File: config.mk
export PLATFORM = asap7
export DESIGN_NAME = rgb_ram_writer
export DESIGN_NICKNAME = d
export VERILOG_FILES = /design/src/rtl/rgb_ram_writer.sv
export SDC_FILE = /design/constraint.sdc
export NUM_CORES = 1
export LEC_CHECK = 0
export ABC_AREA = 1
export BUFFER_PORTS_ARGS = -buffer_cell BUFx2_ASAP7_75t_R
export CORE_MARGIN = 1
export CORE_UTILIZATION = 50
export CORNER = TC
export DETAILED_ROUTE_END_ITERATION = 10
export PLACE_DENSITY = 0.8
export SLEW_MARGIN = 15
export SYNTH_ARGS = -nofsm -noshare
export SYNTH_HDL_FRONTEND = slang
export SYNTH_SLANG_ARGS = --single-unit
File: constraint.sdc
# times in ps, capacitances in fF
create_clock -name clk -period 400 [get_ports clk]
set_input_delay 60 -clock clk [delete_from_list [all_inputs] [get_ports clk]]
set_output_delay 60 -clock clk [all_outputs]
set_load 2 [all_outputs]
File: src/rtl/rgb_ram_writer.sv
// Writes the synchronised RGB pixel stream into a double-banked RAM region as RGB565,
// swapping banks on every complete frame and flagging malformed lines/frames.
module rgb_ram_writer #(
    parameter int LINE_PIXELS = 40,
    parameter int LINES       = 48,
    parameter int BANK_BASE_1 = 1920,
    parameter int ADDR_W      = 32
) (
    input  logic              clk,
    input  logic              nrst,
    input  logic [23:0]       rgb,
    input  logic              rgb_valid,
    input  logic              hsync,
    input  logic              vsync,
    output logic [ADDR_W-1:0] ram_waddr,
    output logic [15:0]       ram_wdata,
    output logic              w_enable,
    output logic              read_bank,
    output logic              stream_ready,
    output logic              frame_error
);

    localparam int XW = $clog2(LINE_PIXELS + 1);
    localparam int YW = $clog2(LINES + 1);
    localparam logic [XW-1:0]     X_MAX  = XW'(LINE_PIXELS);
    localparam logic [YW-1:0]     Y_MAX  = YW'(LINES);
    localparam logic [YW-1:0]     Y_LAST = YW'(LINES - 1);
    localparam logic [ADDR_W-1:0] BASE1  = ADDR_W'(BANK_BASE_1);
    localparam logic [ADDR_W-1:0] LINE_A = ADDR_W'(LINE_PIXELS);

    typedef enum logic {IDLE, ACTIVE} state_t;

    state_t            state, state_n;
    logic [XW-1:0]     x, x_n;
    logic [YW-1:0]     y, y_n;
    logic              wbank, wbank_n;
    logic              written, written_n;
    logic              rbank_n, ready_n, err_n, wen_n;
    logic [ADDR_W-1:0] waddr_n;
    logic [15:0]       wdata_n;
    logic              pix_ok, complete;

    always_ff @(posedge clk or negedge nrst) begin
        if (!nrst) begin
            state        <= IDLE;
            x            <= '0;
            y            <= '0;
            wbank        <= 1'b1;
            written      <= 1'b0;
            read_bank    <= 1'b0;
            stream_ready <= 1'b0;
            frame_error  <= 1'b0;
            w_enable     <= 1'b0;
            ram_waddr    <= '0;
            ram_wdata    <= '0;
        end else begin
            state        <= state_n;
            x            <= x_n;
            y            <= y_n;
            wbank        <= wbank_n;
            written      <= written_n;
            read_bank    <= rbank_n;
            stream_ready <= ready_n;
            frame_error  <= err_n;
            w_enable     <= wen_n;
            ram_waddr    <= waddr_n;
            ram_wdata    <= wdata_n;
        end
    end

    assign pix_ok   = (x < X_MAX) && (y < Y_MAX);
    // A frame whose last line ends without a trailing hsync still counts as complete.
    assign complete = (y == Y_MAX) || ((y == Y_LAST) && (x == X_MAX));

    always_comb begin
        state_n   = state;
        x_n       = x;
        y_n       = y;
        wbank_n   = wbank;
        written_n = written;
        rbank_n   = read_bank;
        ready_n   = stream_ready;
        err_n     = frame_error;
        wen_n     = 1'b0;
        waddr_n   = ram_waddr;
        wdata_n   = ram_wdata;

        case (state)
            IDLE: begin
                if (vsync) begin
                    state_n   = ACTIVE;
                    x_n       = '0;
                    y_n       = '0;
                    written_n = 1'b0;
                end
            end
            ACTIVE: begin
                if (vsync) begin
                    if (complete) begin
                        rbank_n = wbank;
                        wbank_n = ~wbank;
                        ready_n = 1'b1;
                    end else if (written) begin
                        err_n = 1'b1;
                    end
                    x_n       = '0;
                    y_n       = '0;
                    written_n = 1'b0;
                end else if (hsync) begin
                    if (x != '0) begin
                        if (x < X_MAX) err_n = 1'b1;
                        if (y < Y_MAX) y_n = y + YW'(1);
                        x_n = '0;
                    end
                end else if (rgb_valid) begin
                    if (pix_ok) begin
                        wen_n     = 1'b1;
                        waddr_n   = (wbank ? BASE1 : '0) + ADDR_W'(y) * LINE_A + ADDR_W'(x);
                        wdata_n   = {rgb[23:19], rgb[15:10], rgb[7:3]};
                        x_n       = x + XW'(1);
                        written_n = 1'b1;
                    end else begin
                        err_n = 1'b1;
                    end
                end
            end
            default: state_n = IDLE;
        endcase
    end

endmodule
File: asap7_excerpts/config.mk
# Excerpt of asap7/config.mk
# The design's config.mk overrides what is set with ?=.
export DONT_USE_CELLS          = *x1p*_ASAP7* *xp*_ASAP7*
export DONT_USE_CELLS          += SDF* ICG*
export IO_PLACER_H             ?= M4
export IO_PLACER_V             ?= M5
export PLACE_DENSITY ?= 0.60
export MIN_ROUTING_LAYER       ?= M2
export MIN_CLK_ROUTING_LAYER   ?= M4
export MAX_ROUTING_LAYER       ?= M7
File: asap7_excerpts/tech.lef
# Excerpt of asap7/lef/asap7_tech_1x_201209.lef
LAYER M1
  TYPE ROUTING ;
  DIRECTION VERTICAL ;
  PITCH 0.036 ;
  WIDTH 0.018 ;
END M1
LAYER M2
  TYPE ROUTING ;
  DIRECTION HORIZONTAL ;
  WIDTH 0.018 ;
  PITCH 0.045 0.036 ;
END M2
LAYER M3
  TYPE ROUTING ;
  DIRECTION VERTICAL ;
  PITCH 0.036 ;
  WIDTH 0.018 ;
END M3
LAYER M4
  TYPE ROUTING ;
  DIRECTION HORIZONTAL ;
  PITCH 0.048 ;
  WIDTH 0.024 ;
END M4
LAYER M5
  TYPE ROUTING ;
  DIRECTION VERTICAL ;
  PITCH 0.048 ;
  WIDTH 0.024 ;
END M5
LAYER M6
  TYPE ROUTING ;
  DIRECTION HORIZONTAL ;
  PITCH 0.064 ;
  WIDTH 0.032 ;
END M6
LAYER M7
  TYPE ROUTING ;
  DIRECTION VERTICAL ;
  PITCH 0.064 ;
  WIDTH 0.032 ;
  TYPE ROUTING ;
  DIRECTION VERTICAL ;
END M7
# Excerpt of asap7/lef/asap7sc7p5t_28_R_1x_220121a.lef
SITE asap7sc7p5t
  CLASS CORE ;
  SIZE 0.054 BY 0.270 ;
END asap7sc7p5t
File: asap7_excerpts/setRC.tcl
# Excerpt of asap7/setRC.tcl
# kohm/um and fF/um, for estimates until the routed wires are extracted.
set_layer_rc -layer M2 -resistance 4.62311E-02 -capacitance 1.84542E-01
set_layer_rc -layer M3 -resistance 3.63251E-02 -capacitance 1.53955E-01
set_layer_rc -layer M4 -resistance 2.03083E-02 -capacitance 1.89434E-01
set_layer_rc -layer M5 -resistance 1.93005E-02 -capacitance 1.71593E-01
set_layer_rc -layer M6 -resistance 1.18619E-02 -capacitance 1.76146E-01
set_layer_rc -layer M7 -resistance 1.25311E-02 -capacitance 1.47030E-01
set_wire_rc -signal -resistance 3.23151E-02 -capacitance 1.73323E-01
set_wire_rc -clock -resistance 5.13971E-02 -capacitance 1.44549E-01
File: asap7_excerpts/cells.lib
/* An excerpt, not the whole library; the values are those that the flow read. It holds, for a
   selection of cell families, the type with the most instances after synthesis of the first run.
   Some cells of the worst setup path after layout of the first run are included. Delay tables are
   given for some arcs of that path, cut to the rows and columns near its slews and loads. Where
   several tables fit an arc's edges, the slowest sets its delay; tables that set no delay on this
   path are left out. Units and nominal conditions, the same in each file, are given once. Other
   cells, attributes and tables are omitted. */
/* asap7/lib/NLDM/asap7sc7p5t_AO_RVT_TT_nldm_211120.lib.gz */
library (asap7sc7p5t_AO_RVT_TT_nldm_211120) {
  delay_model : table_lookup;
  capacitive_load_unit (1,ff);
  leakage_power_unit : "1pW";
  time_unit : "1ps";
  voltage_unit : "1V";
  nom_temperature : 25;
  nom_voltage : 0.7;
  operating_conditions (PVT_0P7V_25C) {
    process : 1;
    temperature : 25;
    voltage : 0.7;
  }
  lu_table_template (delay_template_7x7_x1) {
    variable_1 : input_net_transition;
    variable_2 : total_output_net_capacitance;
  }
  cell (AO21x1_ASAP7_75t_R) {
    area : 0.08748;
    leakage_power () {
      value : 121.333;
    }
    pin (Y) {
      direction : output;
      function : "(A1 * A2) + (B)";
      timing () {
        related_pin : "B";
        timing_sense : positive_unate;
        timing_type : combinational;
        when : "(!A1 * A2)";
        cell_fall (delay_template_7x7_x1) {
          index_1 ("5, 10, 20");
          index_2 ("0.72, 1.44, 2.88");
          values ( \
            "20.81, 23.8612, 29.1279", \
            "22.0584, 25.1099, 30.3734", \
            "24.6174, 27.6486, 32.9208" \
          );
        }
      }
    }
    pin (A1) {
      direction : input;
      capacitance : 0.556025;
    }
    pin (A2) {
      direction : input;
      capacitance : 0.57002;
    }
    pin (B) {
      direction : input;
      capacitance : 0.570737;
    }
  }
}
/* asap7/lib/NLDM/asap7sc7p5t_INVBUF_RVT_TT_nldm_220122.lib.gz */
library (asap7sc7p5t_INVBUF_RVT_TT_nldm_211120) {
  lu_table_template (delay_template_7x7_x1) {
    variable_1 : input_net_transition;
    variable_2 : total_output_net_capacitance;
  }
  cell (INVx1_ASAP7_75t_R) {
    area : 0.04374;
    leakage_power () {
      value : 51.1588;
    }
    pin (Y) {
      direction : output;
      function : "!A";
      timing () {
        related_pin : "A";
        timing_sense : negative_unate;
        timing_type : combinational;
        cell_fall (delay_template_7x7_x1) {
          index_1 ("20, 40, 80");
          index_2 ("0.72, 1.44, 2.88, 5.76");
          values ( \
            "10.1061, 13.3743, 18.4017, 27.697", \
            "13.269, 17.8226, 24.5832, 35.049", \
            "17.3575, 23.7179, 33.1966, 47.1425" \
          );
        }
      }
    }
    pin (A) {
      direction : input;
      capacitance : 0.619928;
    }
  }
}
/* asap7/lib/NLDM/asap7sc7p5t_OA_RVT_TT_nldm_211120.lib.gz */
library (asap7sc7p5t_OA_RVT_TT_nldm_211120) {
  lu_table_template (delay_template_7x7_x1) {
    variable_1 : input_net_transition;
    variable_2 : total_output_net_capacitance;
  }
  cell (OA21x2_ASAP7_75t_R) {
    area : 0.10206;
    pin (Y) {
      direction : output;
      function : "(A1 * B) + (A2 * B)";
      timing () {
        related_pin : "A1";
        timing_sense : positive_unate;
        timing_type : combinational;
        cell_fall (delay_template_7x7_x1) {
          index_1 ("20, 40");
          index_2 ("1.44, 2.88");
          values ( \
            "27.6404, 31.1131", \
            "32.2388, 35.7356" \
          );
        }
      }
    }
    pin (A1) {
      direction : input;
      capacitance : 0.554684;
    }
    pin (A2) {
      direction : input;
      capacitance : 0.584891;
    }
    pin (B) {
      direction : input;
      capacitance : 0.572654;
    }
  }
}
/* asap7/lib/NLDM/asap7sc7p5t_SEQ_RVT_TT_nldm_220123.lib */
library (asap7sc7p5t_SEQ_RVT_TT_nldm_220123) {
  cell (DFFASRHQNx1_ASAP7_75t_R) {
    area : 0.37908;
    leakage_power () {
      value : 288.555;
    }
    pin (QN) {
      direction : output;
      function : "IQN";
    }
    pin (CLK) {
      direction : input;
      capacitance : 0.462899;
    }
    pin (D) {
      direction : input;
      capacitance : 0.561679;
    }
    pin (RESETN) {
      direction : input;
      capacitance : 0.73979;
    }
    pin (SETN) {
      direction : input;
      capacitance : 1.07945;
    }
    ff (IQN,IQNN) {
      clear : "!SETN";
      clocked_on : "CLK";
      next_state : "!D";
      preset : "!RESETN";
    }
  }
}
/* asap7/lib/NLDM/asap7sc7p5t_SIMPLE_RVT_TT_nldm_211120.lib.gz */
library (asap7sc7p5t_SIMPLE_RVT_TT_nldm_211120) {
  lu_table_template (delay_template_7x7_x1) {
    variable_1 : input_net_transition;
    variable_2 : total_output_net_capacitance;
  }
  cell (FAx1_ASAP7_75t_R) {
    area : 0.20412;
    pin (CON) {
      direction : output;
      function : "(!A * !B) + (!A * !CI) + (!B * !CI)";
      timing () {
        related_pin : "A";
        timing_sense : negative_unate;
        timing_type : combinational;
        when : "(B * !CI)";
        cell_rise (delay_template_7x7_x1) {
          index_1 ("10, 20, 40");
          index_2 ("1.44, 2.88, 5.76");
          values ( \
            "26.8016, 38.1244, 60.7281", \
            "29.6903, 41.0582, 63.6835", \
            "35.0914, 46.5197, 69.115" \
          );
        }
      }
    }
    pin (SN) {
      direction : output;
      function : "(A * B * !CI) + (A * !B * CI) + (!A * B * CI) + (!A * !B * !CI)";
    }
    pin (A) {
      direction : input;
      capacitance : 1.82696;
    }
    pin (B) {
      direction : input;
      capacitance : 1.99671;
    }
    pin (CI) {
      direction : input;
      capacitance : 1.49446;
    }
  }
  cell (NOR2x1_ASAP7_75t_R) {
    area : 0.08748;
    leakage_power () {
      value : 82.0628;
    }
    pin (Y) {
      direction : output;
      function : "(!A * !B)";
    }
    pin (A) {
      direction : input;
      capacitance : 1.00136;
    }
    pin (B) {
      direction : input;
      capacitance : 1.01718;
    }
  }
  cell (NOR2x2_ASAP7_75t_R) {
    area : 0.1458;
    pin (Y) {
      direction : output;
      function : "(!A * !B)";
      timing () {
        related_pin : "B";
        timing_sense : negative_unate;
        timing_type : combinational;
        cell_fall (delay_template_7x7_x1) {
          index_1 ("20, 40, 80, 160");
          index_2 ("1.44, 2.88");
          values ( \
            "11.8038, 14.945", \
            "15.4181, 19.7415", \
            "20.3562, 26.1443", \
            "27.1927, 35.0518" \
          );
        }
      }
    }
    pin (A) {
      direction : input;
      capacitance : 1.93079;
    }
    pin (B) {
      direction : input;
      capacitance : 2.05083;
    }
  }
}
* The excerpt's cells in the synthesized netlist of the first run
** Instances and area
- INVx1 :: count 60, total area 2.624 µm²
- DFFASRHQNx1 :: count 48, total area 18.196 µm²
- AO21x1 :: count 40, total area 3.499 µm²
- NOR2x1 :: count 28, total area 2.449 µm²
- FAx1 :: count 6, total area 1.225 µm²
- OA21x2 :: count 5, total area 0.510 µm²
- NOR2x2 :: count 4, total area 0.583 µm²
- other types (23) :: count 162, total area 16.607 µm²
- total :: count 353, total area 45.694 µm²

* Worst setup path after layout of the first run, arc by arc
With extracted wires. A load is pins plus wire; the timer also models wire resistance, so a delay can differ from the table's value at that load.
** Launch
- Kind :: reg2reg
- Launch clock arrival :: 55.8 ps
** Arc by arc
- DFFASRHQNx1 :: timing arc CLK -> QN, transitions rise -> rise, wire delay to the input 0.0 ps, input slew 41.2 ps, output load 2.97 fF, arc delay 76.3 ps, output arrival 132.1 ps
- NOR2x2 :: timing arc B -> Y, transitions rise -> fall, wire delay to the input 0.2 ps, input slew 40.5 ps, output load 2.70 fF, arc delay 19.2 ps, output arrival 151.5 ps
- FAx1 :: timing arc A -> CON, transitions fall -> rise, wire delay to the input 0.2 ps, input slew 20.6 ps, output load 1.85 fF, arc delay 33.0 ps, output arrival 184.7 ps
- FAx1 :: timing arc CON -> SN, transitions rise -> fall, wire delay to the input 0.0 ps, input slew 51.4 ps, output load 0.80 fF, arc delay 20.4 ps, output arrival 205.1 ps
- BUFx3 :: timing arc A -> Y, transitions fall -> fall, wire delay to the input 0.1 ps, input slew 28.9 ps, output load 2.30 fF, arc delay 26.0 ps, output arrival 231.2 ps
- AOI21x1 :: timing arc B -> Y, transitions fall -> rise, wire delay to the input 0.3 ps, input slew 10.6 ps, output load 0.79 fF, arc delay 12.2 ps, output arrival 243.8 ps
- INVx1 :: timing arc A -> Y, transitions rise -> fall, wire delay to the input 0.1 ps, input slew 22.3 ps, output load 0.65 fF, arc delay 10.1 ps, output arrival 253.9 ps
- AO21x1 :: timing arc B -> Y, transitions fall -> fall, wire delay to the input 0.1 ps, input slew 10.2 ps, output load 1.61 fF, arc delay 25.7 ps, output arrival 279.7 ps
- FAx1 :: timing arc CI -> CON, transitions fall -> rise, wire delay to the input 0.1 ps, input slew 15.9 ps, output load 0.80 fF, arc delay 22.5 ps, output arrival 302.3 ps
- INVx1 :: timing arc A -> Y, transitions rise -> fall, wire delay to the input 0.1 ps, input slew 47.0 ps, output load 2.79 fF, arc delay 25.5 ps, output arrival 327.8 ps
- OA21x2 :: timing arc A1 -> Y, transitions fall -> fall, wire delay to the input 0.2 ps, input slew 29.6 ps, output load 1.15 fF, arc delay 29.1 ps, output arrival 357.2 ps
- OAI21x1 :: timing arc A1 -> Y, transitions fall -> rise, wire delay to the input 0.1 ps, input slew 10.8 ps, output load 1.63 fF, arc delay 15.7 ps, output arrival 373.0 ps
- FAx1 :: timing arc CI -> SN, transitions rise -> fall, wire delay to the input 0.1 ps, input slew 22.2 ps, output load 1.10 fF, arc delay 48.8 ps, output arrival 421.9 ps
- NOR2x1 :: timing arc B -> Y, transitions fall -> rise, wire delay to the input 0.1 ps, input slew 37.5 ps, output load 0.65 fF, arc delay 14.8 ps, output arrival 436.8 ps
- AO21x1 :: timing arc B -> Y, transitions rise -> rise, wire delay to the input 0.1 ps, input slew 17.4 ps, output load 0.70 fF, arc delay 17.6 ps, output arrival 454.4 ps
** At the end point
- Arrival time :: 454.5 ps
- Required time :: 439.6 ps
- Setup slack :: -14.9 ps

==> metrics.md, run 1 <==
| Metric | Value |
|---|---|
| Run status | `complete, but fails checks` |
| Failing checks | `negative setup slack` |
| Crit path largest cell delay | `76 ps` |
| CTS tree | `built` |
| Drt total wl | `782 µm` |
| DRC Markers | `0` |
| I/O pin total | `81` |
| Yosys warns | `1` |
| Max VDD drop | `2.30 mV` |
| Routability cong. | `0.531` |
| Area growth syn-to-layout | `18.1%` |
| Hold Slack | `27.7 ps` |
| Placed inst area | `52.8 µm²` |
| Sequential area share after synthesis | `39.8%` |
| # diodes | `0` |
| CP Capture Type | `register` |
| Cell variety after synth | `30` |
| Clock buffer depth | `2` |
| Worst Path Max Fanout | `3` |
| Drt via density | `5.90` |
| CTS H-tree lvls | `2` |
| Largest family of logic cells by synthesized area | `simple AND/OR/NAND/NOR gates` |
| PortBufs | `53` |
| Die H | `11.6 µm` |
| Synth cell count leaders | `INVx1 (60), DFFASRHQNx1 (48), AO21x1 (40)` |
| R2r setup slk | `-15 ps` |
| Vias in the first global route | `3039` |
| Die area | `134 µm²` |
| Compound-gate portion of the synthesized area | `15.9%` |
| Minimum clock period | `415 ps` |
| Synthesized area | `45.7 µm²` |
| Endpoint, Worst Hold | `ram_wdata[8]` |
| Fin crit share | `104%` |
| Starting Density | `50.9%` |
| Core area | `89.8 µm²` |
| Yosys reg bits | `48` |
| Setup crit start kind | `register` |
| Adder-Cell Fraction of Synth Area | `2.68%` |
| Worst R2R Path Depth | `13` |
| Via count | `3152` |
| Final setup vio count | `2` |
| GR Overflow Total | `0` |
| Slew HR | `31.5%` |
| Area share of the largest cell type after synthesis | `39.8%` |
| Clock Sinks | `48` |
| Clk pin slew, worst setup/hold paths | `42 ps` |
| Main flop type after synthesis | `DFFASRHQNx1` |
| Post-DP HPWL | `614 µm` |
| Root buf cell | `BUFx2` |
| XOR/XNOR Fraction of Synth Area | `5.97%` |
| Antenna-violating nets left | `0` |
| Crit path kind | `register to register` |
| Peak Freq | `2410 MHz` |
| Post-synthesis instance total | `353` |
| Max-cap violations | `0` |
| Fin. max-slew vios | `0` |
| Worst-margin pin slew | `219 ps` |
| Core Rows | `35` |
| Leakage power total | `40.6 nW` |
| Die Wd | `11.6 µm` |
| Final worst slack | `-14.9 ps` |
| Hold crit path type | `primary input to register` |
| Wire length per cell | `1.46 µm` |
| Post-route design area | `54.0 µm²` |
| Skew-Pair Late Insertion Delay | `57 ps` |
| Setup_tns | `-18.8 ps` |
| Synth top area cells | `DFFASRHQNx1 (40%), AO21x1 (7.7%), INVx1 (5.7%)` |
| Ys async rst share | `100%` |
| Mapped Avg Cell Area | `0.129 µm²` |
| Power Density | `7430 nW/µm²` |
| Final Hold Fails | `0` |
| Crit-path cells | `NOR2x2, FAx1, BUFx3, AOI21x1, INVx1, AO21x1, FAx1, INVx1, OA21x2, OAI21x1, FAx1, NOR2x1, AO21x1` |
| RSZ-0062 raised after global routing | `true` |
| Hold depth | `3` |
| Worst hold start | `rgb[13]` |
| Nets | `498` |
| 1st-iter DRT viols | `78` |
| CP arrival | `455 ps` |
| Share of layout cells above drive strength 1 | `27.6%` |
| Critical R2R Capture | `ram_waddr[10]` |
| R2R Path Start | `y[0]` |
| Pre-antenna DRT Iters | `4` |
| Aggregate global-route resource usage | `7.37%` |
| Most common cell in the netlist | `INVx1` |
| Simple-gate share of the synthesized area | `22.4%` |
| Worst EP required | `440 ps` |
| Largest net degree at the start of global routing | `49` |
| CP max stage cell | `DFFASRHQNx1` |
| First-pass GRT wire length | `1330 µm` |
| CTS Buf Count | `5` |
| Most used cell, CP | `FAx1` |
| Leading area contributor after synthesis | `DFFASRHQNx1` |
| Clock skew | `7.50 ps` |
| Design Power | `0.401 mW` |
==> stage by stage <==
stage          instances  setup WS (ps)  util [%]
2_1_floorplan        418          -11.2         -
3_3_place_gp         521          -8.08      58.8
3_5_place_dp         521          -15.9      58.8
4_1_cts              533          -13.6      60.0
5_1_grt              534          -32.1      60.1
6_report             534          -14.9      60.1
==> per-layer routing <==
layer | GRT usage [%] | up-vias | routed length (µm)
M1 | - | 1213 | -
M2 | 16.3 | 1700 | 278
M3 | 15.1 | 191 | 393
M4 | 2.26 | 48 | 72
M5 | 2.40 | 0 | 38
M6 | 0 | 0 | 0
M7 | 0 | - | 0
==> how the worst max path moves through the flow <==
stage	depth (start not counted)	start	slack (ps)	end
3_5_place_dp	12	y[2]	-16	ram_waddr[10]
5_1_grt	13	y[0]	-32	ram_waddr[10]
2_1_floorplan	13	y[3]	-11	ram_waddr[10]
3_3_place_gp	12	y[2]	-8	ram_waddr[10]
6_report	13	y[0]	-15	ram_waddr[10]
4_1_cts	13	y[0]	-14	ram_waddr[10]
==> cell usage in the layout, fill, tap and decap left out, types with 3 or more instances in the layout <==
| cell type | synthesis | routed |
|---|---|---|
| OAI21x1 | 16 | 16 |
| AO21x1 | 40 | 40 |
| AND2x2 | 6 | 6 |
| OA21x2 | 5 | 5 |
| AOI21x1 | 8 | 8 |
| INVx1 | 60 | 57 |
| NOR2x2 | 4 | 4 |
| NAND3x1 | 3 | 3 |
| INVx2 | 3 | 5 |
| OR3x1 | 9 | 9 |
| DFFASRHQNx1 | 48 | 48 |
| NOR2x1 | 28 | 28 |
| XNOR2x2 | 7 | 7 |
| NAND2x1 | 26 | 26 |
| TIELOx1 | 1 | 19 |
| OR2x2 | 3 | 3 |
| XOR2x2 | 10 | 10 |
| AND3x1 | 24 | 24 |
| FAx1 | 6 | 6 |
| BUFx2 | 24 | 59 |
| TIEHIx1 | 1 | 48 |
| BUFx3 | 6 | 20 |
| NAND2x2 | 3 | 3 |
==> layout make-up <==
class,instances,area (µm²)
fill,471,35.8
multi-input combinational,204,21.5
sequential,48,18.2
timing repair buffer,74,5.76
tie,67,2.93
inverter,63,2.87
tap,70,2.04
clock buffer,7,0.642
clock inverter,1,0.0729
==> power by group <==
| part | switching (mW) | leakage (nW) | internal [mW] |
|---|---|---|---|
| clock | 0.0435 | 0.793 | 0.0267 |
| combinational | 0.0972 | 32.0 | 0.0853 |
| sequential | 0.0110 | 7.81 | 0.137 |
| total | 0.152 | 40.6 | 0.249 |
==> timing repair <==
item / CTS / global route
setup buffers: 4 / 1
resized for setup: 1 / 0
hold buffers: 0 / 0
cloned: 0 / 0
hold endpoints to repair: 0 / 0
pin swaps: 4 / 1
setup endpoints to repair: 3 / 3
==> sequential cells by signal, indices dropped and copies added, names as in the netlist <==
register and count:
frame_error 1, ram_waddr 13, ram_wdata 16, read_bank 1
state 1, stream_ready 1, w_enable 1, wbank 1
written 1, x 6, y 6
==> cell families (layout without fill, tap and decap cells) <==
group | after synthesis | count (layout)
AOI/OAI and AO/OA | 72 | 72
xor gates and xnor gates | 17 | 17
and+or+nand+nor | 109 | 109
adders and majority gates | 6 | 6
buffers and inverters | 99 | 145
DFF | 48 | 48
other | 2 | 67
==> worst max-delay path, delay by kind of cell, from the launching register on <==
kind,cells,cell delay [ps]
compound gates,5,100
fa+ha+maj,3,125
buf+inv,3,62
flops,1,76
simple gates,2,34
(Power assumes the default switching activity.)
==> run 2: changes to the inputs <==
==> constraint.sdc (replaced) <==
# times in ps, capacitances in fF
create_clock -name clk -period 374 [get_ports clk]
set_input_delay 56.1 -clock clk [delete_from_list [all_inputs] [get_ports clk]]
set_output_delay 56.1 -clock clk [all_outputs]
set_load 2 [all_outputs]
==> run 2 against run 1 <==
  * The flow still finishes with violations (negative setup slack)
  * Power is 8.3% higher
  * Critical path depth rose by 2
  * Clock skew is 1.5 ps lower
  * Final cell count up 1.1%
  * Final area is 0.86% higher
  * Via count increased by 0.19%
  * Combinational power rose by 10%
  * Wire length rose by 1.9%
  * Clock-buffer cell count fell by 1
  * Largest power group unchanged
==> metrics.md, run 2 (same netlist as run 1, synthesis figures left out) <==
| Metric | Value |
|---|---|
| Run status | `complete, but fails checks` |
| Failing checks | `negative setup slack` |
| Flop pwr share | `36.4%` |
| Wire length per cell | `1.48 µm` |
| Final setup vio count | `4` |
| Final Hold Fails | `0` |
| Final worst slack | `-32.4 ps` |
| Hold-fix buffers, CTS | `0` |
| Max reg flops | `16` |
| Crit-path cells | `NOR2x2, FAx1, BUFx3, AOI21x1, INVx1, AO21x1, FAx1, INVx1, BUFx3, FAx1, XOR2x2, INVx2, AOI21x1, NOR2x1, OAI21x1` |
| Crit path kind | `register to register` |
| Area growth syn-to-layout | `19.1%` |
| Worst-margin pin slew | `171 ps` |
| CP Capture Type | `register` |
| CTS H-tree lvls | `2` |
| Skew-Pair Late Insertion Delay | `58 ps` |
| CTS Buf Count | `5` |
| CTS tree | `built` |
| Share of layout cells above drive strength 1 | `28.5%` |
| RSZ-0062 raised after global routing | `true` |
| Drt via density | `5.85` |
| Via count | `3158` |
| Die area | `134 µm²` |
| Aggregate global-route resource usage | `7.40%` |
| Die H | `11.6 µm` |
| Sw Ratio | `38.4%` |
| DRT M2 WL | `284 µm` |
| Logic pwr share | `46.2%` |
| Placed inst area | `53.4 µm²` |
| Nets | `504` |
| Top flop regs | `ram_wdata x16, ram_waddr x13` |
| PortBufs | `53` |
| Worst EP required | `411 ps` |
| Max-cap violations | `0` |
| Peak Freq | `2460 MHz` |
| Pre-antenna DRT Iters | `4` |
| NetSw | `0.167 mW` |
| Die Wd | `11.6 µm` |
| 1st-iter DRT viols | `56` |
| Most frequent cells in the layout | `BUFx2 (58), INVx1 (57), DFFASRHQNx1 (48), TIEHIx1 (48), AO21x1 (40)` |
| Largest net degree at the start of global routing | `38` |
| R2r setup slk | `-32 ps` |
| Internal power | `0.268 mW` |
| CP bufs+invs | `5` |
| First-pass GRT wire length | `1330 µm` |
| I/O pin total | `81` |
| Minimum clock period | `406 ps` |
| CP arrival | `444 ps` |
| Vias in the first global route | `3068` |
| Antenna-violating nets left | `0` |
| Post-DP HPWL | `634 µm` |
| Post-route design area | `54.4 µm²` |
| Register bank with the most flops | `ram_wdata` |
| Clock buffer depth | `2` |
| Worst Path Max Fanout | `3` |
| Root buf cell | `BUFx2` |
| Most common cell after layout, fill and taps aside | `BUFx2` |
| Clock skew | `6.05 ps` |
| DRC Markers | `0` |
| Leakage power total | `41.4 nW` |
| Power Density | `7980 nW/µm²` |
| Clock Sinks | `48` |
| Routability cong. | `0.532` |
| Most used cell, CP | `FAx1` |
| M3 wire length | `401 µm` |
| Setup crit start kind | `register` |
| CP top delay family | `adder cells` |
| Core Rows | `35` |
| Slew HR | `46.7%` |
| # diodes | `0` |
| Design Power | `0.434 mW` |
| Clk pwr share | `17.3%` |
| Fin crit share | `109%` |
| GR Overflow Total | `0` |
| CP max stage cell | `DFFASRHQNx1` |
| Drt total wl | `797 µm` |
| Crit path largest cell delay | `76 ps` |
| Core area | `89.8 µm²` |
| Fin. max-slew vios | `0` |
| Starting Density | `50.9%` |
| Max VDD drop | `2.62 mV` |
| M4 wire len | `69 µm` |
| Hold crit path type | `primary input to asynchronous set/reset pin` |
| Clk pin slew, worst setup/hold paths | `44 ps` |
run 2: repair_timing:
action / CTS / global route
pin swaps: 6 / 4
endpoints found under the setup margin: 3 / 4
resized for setup: 1 / 0
endpoints found under the hold margin: 0 / 0
setup buffers: 3 / 1
run 2: path summary, 6_finish.rpt:
check                             start       endpoint  depth (start not counted)
max                                y[2]   ram_waddr[9]                         15
min                                nrst  ram_wdata[12]                          1
min in group clk                rgb[15]  ram_wdata[10]                          3
max reg2reg                        y[2]   ram_waddr[9]                         15
min reg2reg                stream_ready   stream_ready                          1
max in group asynchronous          nrst       w_enable                          2
run 2: metal layers:
metal / GRT usage, % / up-vias / part of all wire, %
M3: 14.9 / 171 / 50
M4: 2.14 / 43 / 8.7
M6: 0 / 0 / 0
M2: 16.4 / 1719 / 36
M7: 0 / - / 0
M1: - / 1225 / -
M5: 2.86 / 0 / 5.3
run 2: layout make-up:
class / instances / area [µm²]
Clock buffer: 6 / 0.539
Fill cell: 474 / 35.4
Timing Repair Buffer: 80 / 6.23
Sequential cell: 48 / 18.2
Clock inverter: 2 / 0.175
Tap cell: 70 / 2.04
Tie cell: 67 / 2.93
Inverter: 63 / 2.87
Multi-Input combinational cell: 204 / 21.5
run 2: worst register-to-register path, stage delays in order (launching register included):
cell and delay [ps]:
DFFASRHQNx1 76, NOR2x2 21, FAx1 50, BUFx3 25, AOI21x1 12, INVx1 10
AO21x1 26, FAx1 22, INVx1 20, BUFx3 24, FAx1 23, XOR2x2 32
INVx2 9, AOI21x1 13, NOR2x1 13, OAI21x1 13
run 2: metrics by stage:
stage                     hold slack (ps)  cells  setup TNS [ps]  worst slack [ps]  util (%)
final                                19.5    540           -74.9             -32.4      60.6
after global routing                 18.6    540            -155             -52.4      60.6
after CTS                            21.2    539           -86.0             -32.8      60.5
after detailed placement             56.2    528           -85.7             -37.5      59.4
after global placement               56.0    528           -49.7             -22.5      59.4
after floorplan                      29.4    418           -86.4             -37.2         -
run 2: power groups by stage:
stage / clock network (mW) / logic [mW] / registers [mW]
3_5_place_dp: 0 / 0.195 / 0.163
6_report: 0.0753 / 0.201 / 0.158
5_1_grt: 0.0806 / 0.210 / 0.159
4_1_cts: 0.0767 / 0.202 / 0.158
3_3_place_gp: 0 / 0.192 / 0.162
2_1_floorplan: 0 / 0.152 / 0.159
